## src/rtl/pwm_deadtime.sv

```systemverilog
// Dead-time insertion for a single PWM command: drives a complementary hi/lo
// gate pair through timed dead states, with a latched fault that forces both off.
module pwm_deadtime #(
  parameter int DEAD_CYCLES = 4,
  parameter int TW          = 8
) (
  input  logic clk,
  input  logic rst_n,
  input  logic en,
  input  logic pwm_in,
  input  logic fault,
  input  logic fault_clr,
  output logic hi,
  output logic lo,
  output logic dead,
  output logic fault_latched
);

  typedef enum logic [2:0] {
    S_IDLE,
    S_LO_ON,
    S_DEAD_TO_HI,
    S_HI_ON,
    S_DEAD_TO_LO,
    S_FAULT
  } state_e;

  localparam logic [TW-1:0] T_LAST = TW'(DEAD_CYCLES - 1);
  localparam logic [TW-1:0] T_MAX  = '1;

  state_e          state_q, state_d;
  logic [TW-1:0]   t_q, t_d;

  always_ff @(posedge clk or negedge rst_n) begin
    if (!rst_n) begin
      state_q <= S_IDLE;
      t_q     <= '0;
    end else begin
      state_q <= state_d;
      t_q     <= t_d;
    end
  end

  // Fault dominates everything, then enable, then the per-state hand-over rules.
  always_comb begin
    state_d = state_q;
    if (fault) begin
      state_d = S_FAULT;
    end else if (!en && state_q != S_FAULT) begin
      state_d = S_IDLE;
    end else begin
      unique case (state_q)
        S_IDLE:       state_d = S_DEAD_TO_LO;
        S_DEAD_TO_LO: begin
          if (pwm_in)              state_d = S_DEAD_TO_HI;
          else if (t_q == T_LAST)  state_d = S_LO_ON;
        end
        S_LO_ON:      if (pwm_in)  state_d = S_DEAD_TO_HI;
        S_DEAD_TO_HI: begin
          if (!pwm_in)             state_d = S_DEAD_TO_LO;
          else if (t_q == T_LAST)  state_d = S_HI_ON;
        end
        S_HI_ON:      if (!pwm_in) state_d = S_DEAD_TO_LO;
        S_FAULT:      if (fault_clr) state_d = S_IDLE;
        default:      state_d = S_IDLE;
      endcase
    end
  end

  // Timer restarts on every state change so each dead interval is measured afresh.
  always_comb begin
    t_d = t_q;
    if (state_d != state_q)  t_d = '0;
    else if (t_q != T_MAX)   t_d = t_q + 1'b1;
  end

  assign hi            = (state_q == S_HI_ON);
  assign lo            = (state_q == S_LO_ON);
  assign dead          = (state_q == S_DEAD_TO_HI) || (state_q == S_DEAD_TO_LO);
  assign fault_latched = (state_q == S_FAULT);

endmodule

```

## config.mk

```make
export PLATFORM = ihp-sg13g2
export DESIGN_NAME = pwm_deadtime
export DESIGN_NICKNAME = d
export VERILOG_FILES = /design/src/rtl/pwm_deadtime.sv
export SDC_FILE = /design/constraint.sdc
export NUM_CORES = 1
export LEC_CHECK = 0
export ABC_CLOCK_PERIOD_IN_PS = 1700
export BUFFER_PORTS_ARGS = -buffer_cell sg13g2_buf_2
export CAP_MARGIN = 20
export CORE_AREA = 18 18 81 84
export CTS_CLUSTER_SIZE = 4
export DETAILED_ROUTE_END_ITERATION = 6
export DIE_AREA = 0 0 99 102
export RECOVER_POWER = 50
export SLEW_MARGIN = 20
export SYNTH_ARGS = -nofsm -noshare
export SYNTH_HDL_FRONTEND = slang
export SYNTH_SLANG_ARGS = --single-unit
```

## constraint.sdc

```tcl
create_clock -name clk -period 1.7 [get_ports clk]
set_clock_uncertainty 0.2 [all_clocks]
set_input_delay 0.34 -clock clk [delete_from_list [all_inputs] [get_ports clk]]
set_output_delay 0.34 -clock clk [all_outputs]
set_load 0.02 [all_outputs]
```

==> results of run 1 <==
==> path summary, 6_finish.rpt <==
| kind | slack (ps) | cells after the start | from | endpoint |
|---|---|---|---|---|
| setup reg to reg | 220 | 6 | state_q[2]$_DFF_PN0_ | t_q[1]$_DFFE_PN0P_ |
| min in group asynchronous | 260 | 1 | rst_n | t_q[3]$_DFFE_PN0P_ |
| hold / removal | 120 | 2 | t_q[7]$_DFFE_PN0P_ | t_q[7]$_DFFE_PN0P_ |
| setup / recovery | 200 | 5 | state_q[0]$_DFF_PN0_ | fault_latched |
| hold reg to reg | 120 | 2 | t_q[7]$_DFFE_PN0P_ | t_q[7]$_DFFE_PN0P_ |
| max in group asynchronous | 800 | 2 | rst_n | t_q[1]$_DFFE_PN0P_ |
==> worst reg2reg max path, stage by stage (launching register included) <==
cell	delay, ps
dfrbpq_1	280
buf_1	200
and3_1	160
a21oi_1	70
a221oi_1	140
buf_1	180
and3_1	140
==> placed cells by master, fill, tap and decap left out, drive strengths merged <==
| cell type | netlist | routed |
|---|---|---|
| a21oi | 10 | 10 |
| a221oi | 1 | 1 |
| a22oi | 1 | 1 |
| and2 | 9 | 9 |
| and3 | 4 | 4 |
| and4 | 2 | 2 |
| buf | 4 | 18 |
| dfrbpq | 11 | 11 |
| inv | 5 | 6 |
| mux2 | 2 | 2 |
| nand2 | 7 | 7 |
| nand2b | 4 | 4 |
| nand3 | 5 | 5 |
| nand4 | 2 | 2 |
| nor2 | 9 | 9 |
| nor2b | 8 | 8 |
| nor3 | 1 | 1 |
| nor4 | 1 | 1 |
| o21ai | 10 | 10 |
| or2 | 3 | 3 |
| xnor2 | 1 | 1 |
| xor2 | 2 | 2 |
==> layout make-up <==
class                   instances  area, µm²
fillers                       268       2497
multi-input cells              82      791.1
flip-flops and latches         11      538.9
repair buffers                 15      123.4
clock buffers                   3      27.22
inverters                       5      27.22
clock inverters                 1      5.443
==> report_power, final <==
group           total, W  internal, W  switching [W]
Combinational   0.000105    0.0000479      0.0000575
Sequential      0.000381     0.000366      0.0000141
Clock          0.0000900    0.0000370      0.0000529
Total           0.000576     0.000451       0.000124
==> routing by layer <==
metal,up-vias,track usage,routed length [µm]
Metal5,-,0,8
Metal4,2,0.0009403,91
Metal3,26,0.05686,1075
Metal2,324,0.09779,1260
Metal1,384,-,-
==> state kept, by name, indices dropped and copies added, names as in the netlist <==
signal	count
state_q	3
t_q	8
==> stage by stage <==
step / std cells / total power, W
finish: 117 / 0.0005760
global route: 117 / 0.0006052
CTS: 117 / 0.0005788
detailed placement: 113 / 0.0004932
global placement: 113 / 0.0004911
floorplan: 102 / 0.0004640
==> cell families after synthesis <==
family	count (synthesis)	synth area share
DFF	11	0.3813
AOI/OAI and AO/OA	22	0.1463
muxes	2	0.02567
xor gates and xnor gates	3	0.03081
and+or+nand+nor	55	0.3569
buffers and inverters	9	0.05905
==> metrics.csv, run 1 <==
stage;metric;value;unit
outcome;status;completed;
route;DR iter-0 viols;64;
floorplanning;Initial Util;0.3525;
layout;# diodes;0;
layout;nets@finish;124;
placement;Placer Congestion;0.4572;
clock_network;post-CTS setup buffers;0;
critical_path;Worst Path Required;1160;ps
clock_network;cts hold-fix bufs;0;
critical_path;Slowest Stage Delay on Critical Path;280;ps
grt;gr ovfl total;0;
critical_path;Worst setup SP type;flop;
grt;vias in the first global route;743;
critical_path;crit path kind;reg2out;
power;Lkg Pwr;159.8;nW
timing;max-fanout violation count;0;
timing;f_max;0.6648;GHz
floorplanning;Die Area;10100;µm²
clock_network;Longest Clk Path Bufs;2;
grt;first-pass GRT wire length;4.320;mm
route;DRC violations left;0;
critical_path;Crit-path slowest cell;dfrbpq_1;
critical_path;CP max FO;8;
grt;largest net degree at the start of global routing;9;
timing;fin worst setup slack;195.7;ps
flow_run;Max Cap Viol;0;
grt;initial antenna violation count;0;
timing;RSZ-0062 raised after global routing;false;
clock_network;CTS clock-pin slew for the worst setup and hold paths;70;ps
synth;Synth area leaders;dfrbpq_1 38%, a21oi_1 6.4%, o21ai_1 6.4%;
clock_network;CTS Buf Count;3;
layout;design area;1513;µm²
floorplanning;TAP cells;0;
critical_path;critical path endpoint category;output pin;
synth;synth cell count leaders;11 x dfrbpq_1, 10 x a21oi_1, 10 x o21ai_1;
synth;cell area after synthesis;1413;µm²
critical_path;cell family with most CP delay;buffers and inverters;
timing;TNS Setup;0;ps
layout;Core Util, Final;0.3774;
route;total number of vias;736;
timing;Slew headroom;0.9252;
synth;synthesized flop and latch total;11;
clock_network;post-cts resize count;0;
route;WL/cell;20.81;µm
clock_network;H-Tree Depth;1;
timing;hold slack;120.4;ps
route;Final ANT Viol Nets;0;
placement;Placed Area;1482;µm²
grt;GR Util All Layers;0.03786;
synth;synth unique cells;25;
hold_path;hold crit path type;reg2reg;
critical_path;worst-path cell chain;buf_1, nor2b_1, nand2_1, inv_1, buf_2;
floorplanning;core area;4010;µm²
clock_network;Root Driver;buf_2;
route;DR pass1 iterations;4;
synth;Yosys top cell by area;dfrbpq_1;
route;final wirelength;2.435;mm
clock_network;clock latency on the worst-skew pair;170;ps
synth;Top FF cell, synth;dfrbpq_1;
placement;IO buf count;9;
power;PwrDens;380.7;nW/µm²
synth;register area share after synthesis;0.3813;
placement;Place WS;124.5;ps
timing;fin crit period;1504;ps
timing;Setup-failing EPs final;0;
timing;fin. max-slew vios;0;
synth;cell count after synthesis;102;
floorplanning;Die W;99;µm
synth;Synth top area share;0.3813;
synth;Yosys warnings;1;
clock_network;CTS tree;built;
critical_path;CP Data Arrival Time;960;ps
floorplanning;row cnt;17;
timing;Worst Tran Pin Value;187.5;ps
critical_path;WP buf/inv;3;
layout;P&R area growth vs syn;7.060;%
synth;syn nets;108;
floorplanning;IO Pins;10;
synth;top-count cell post-synth;dfrbpq_1;
timing;Fin. Hold Viols;0;
floorplanning;DIE HEIGHT;102;µm
clock_network;CTS Sinks;11;
placement;Final HPWL DP;1.974;mm
timing;fin crit share;0.8849;
layout;share of cells above drive strength 1;0.1026;
synth;Synth Area per Inst;13.86;µm²
power;maximum vdd drop;1.862;mV
route;vias per cell;6.291;
No activity file was read; power rests on OpenSTA's default activity.
==> run 2: changes to the inputs <==
- PLACE_DENSITY: not set -> 0.62
==> metrics.csv, run 2 (synthesized netlist as in run 1, its figures left out) <==
stage;metric;value;unit;change
timing;f_max;0.6506;GHz;-2.1%
critical_path;critical path endpoint category;output pin;;
layout;FILL cells;261;;-2.6%
clock_network;CTS tree;built;;
power;maximum vdd drop;3.390;mV;+82%
critical_path;Slowest Stage Delay on Critical Path;250;ps;-30 ps
timing;fin crit period;1537;ps;+32.88 ps
route;Final ANT Viol Nets;0;;unchanged
clock_network;Longest Clk Path Bufs;2;;unchanged
floorplanning;DIE HEIGHT;102;µm;unchanged
layout;most frequent cells in the layout;11 x buf_2, 11 x dfrbpq_1, 10 x a21oi_1, 10 x o21ai_1;;
floorplanning;Die W;99;µm;unchanged
placement;Final HPWL DP;1.933;mm;-2.1%
placement;IO buf count;9;;unchanged
critical_path;reg2reg start;state_q[2]$_DFF_PN0_;;
critical_path;Worst Setup SP;state_q[0]$_DFF_PN0_;;
route;DR pass1 iterations;4;;unchanged
power;Lkg Pwr;161.3;nW;+0.92%
timing;fin. max-slew vios;0;;unchanged
grt;GR Util All Layers;0.03588;;-0.001982
floorplanning;IO Pins;10;;unchanged
power;PwrDens;384.8;nW/µm²;+1.1%
flow_run;Max Cap Viol;0;;unchanged
grt;largest net degree at the start of global routing;9;;unchanged
layout;Top Registers;t_q x8, state_q x3;;
clock_network;post-CTS setup buffers;0;;unchanged
route;WL/cell;20.92;µm;+0.53%
grt;initial antenna violation count;0;;unchanged
route;DRC violations left;0;;unchanged
hold_path;hold crit path type;in2reg;;
critical_path;reg2reg end;t_q[1]$_DFFE_PN0P_;;
critical_path;Worst setup SP type;flop;;
outcome;status;completed;;
floorplanning;row cnt;17;;unchanged
timing;fin crit share;0.9042;;+0.01934
critical_path;CP Data Arrival Time;1000;ps;+40 ps
layout;P&R area growth vs syn;6.547;%;
critical_path;worst-path cell chain;buf_1, nor2b_1, nand2_1, inv_1, buf_2;;
timing;TNS Setup;0;ps;unchanged
critical_path;CP max FO;7;;-1
critical_path;Critical Path Stages;5;;unchanged
timing;Fin. Hold Viols;0;;unchanged
clock_network;CTS clock-pin slew for the worst setup and hold paths;60;ps;about the same
clock_network;post-cts resize count;0;;unchanged
timing;max-fanout violation count;0;;unchanged
critical_path;crit path kind;reg2out;;
critical_path;Setup crit end;fault_latched;;
clock_network;cts hold-fix bufs;0;;unchanged
floorplanning;core area;4010;µm²;unchanged
critical_path;WP buf/inv;3;;unchanged
grt;first-pass GRT wire length;4.154;mm;-3.8%
layout;multi-input logic area;791.1;µm²;unchanged
grt;vias in the first global route;744;;+0.13%
route;vias per cell;6.448;;+2.5%
layout;# diodes;0;;unchanged
critical_path;cell family with most CP delay;buffers and inverters;;
clock_network;H-Tree Depth;1;;unchanged
clock_network;CTS Buf Count;3;;unchanged
route;DR iter-0 viols;67;;+4.7%
floorplanning;Die Area;10100;µm²;unchanged
critical_path;reg2reg path depth;6;;unchanged
route;total number of vias;748;;+1.6%
clock_network;clock latency on the worst-skew pair;160;ps;about the same
clock_network;CTS Sinks;11;;unchanged
layout;Largest Register;t_q;;
grt;gr ovfl total;0;;unchanged
placement;Place WS;121.5;ps;-3.008 ps
timing;Slew headroom;0.9107;;-0.01452
layout;nets@finish;123;;-0.81%
critical_path;Crit-path slowest cell;dfrbpq_1;;
layout;Reg area;538.9;µm²;unchanged
critical_path;Worst Path Required;1160;ps;about the same
timing;Worst Tran Pin Value;223.9;ps;+36.40 ps
layout;share of cells above drive strength 1;0.1034;;+0.0008842
critical_path;Worst R2R Setup Slack;260;ps;+40 ps
timing;fin worst setup slack;162.9;ps;-32.88 ps
layout;max reg flops;8;;unchanged
floorplanning;Initial Util;0.3525;;unchanged
placement;Placer Congestion;0.4628;;+1.2%
floorplanning;TAP cells;0;;unchanged
route;final wirelength;2.427;mm;-0.33%
timing;Setup-failing EPs final;0;;unchanged
timing;RSZ-0062 raised after global routing;false;;
clock_network;Root Driver;buf_2;;
run 2: how the worst min path moves through the flow:
stage / slack (ps) / end / start / cells after the start
after floorplan: 80 / t_q[7]$_DFFE_PN0P_ / t_q[7]$_DFFE_PN0P_ / 2
after global placement: 100 / t_q[7]$_DFFE_PN0P_ / t_q[7]$_DFFE_PN0P_ / 2
after detailed placement: 110 / t_q[7]$_DFFE_PN0P_ / t_q[7]$_DFFE_PN0P_ / 2
after CTS: 120 / state_q[1]$_DFF_PN0_ / fault / 2
after global routing: 120 / state_q[1]$_DFF_PN0_ / fault / 2
final: 120 / state_q[1]$_DFF_PN0_ / fault / 2
run 2: final cells by class:
cell class / count / area share
multi-input combinational: 82 / 0.5253
clock inverter: 1 / 0.003614
sequential: 11 / 0.3578
clock buffer: 3 / 0.01807
timing repair buffer: 14 / 0.07711
inverter: 5 / 0.01807
run 2: power by group:
group | switching, W | internal, W
clock network | 0.0000549 | 0.0000371
registers | 0.0000120 | 0.000366
logic | 0.0000614 | 0.0000477
total | 0.000128 | 0.000451
run 2: metrics by stage:
step	instance area, µm²	hold WS, ps	cells	total power (W)	util
5_1_grt	1506	118.3	116	0.0006077	0.3756
2_1_floorplan	1413	80.44	102	0.0004640	-
3_5_place_dp	1475	106.4	112	0.0004936	0.3679
3_3_place_gp	1475	96.51	112	0.0004915	0.3679
6_report	1506	119.8	116	0.0005795	0.3756
4_1_cts	1508	115.9	116	0.0005818	0.3760
run 2: routing by layer:
metal	global-route usage	vias up	wire (µm)
Metal5	0	-	0
Metal4	0	0	116
Metal3	0.05760	33	1068
Metal2	0.08886	331	1242
Metal1	-	384	-
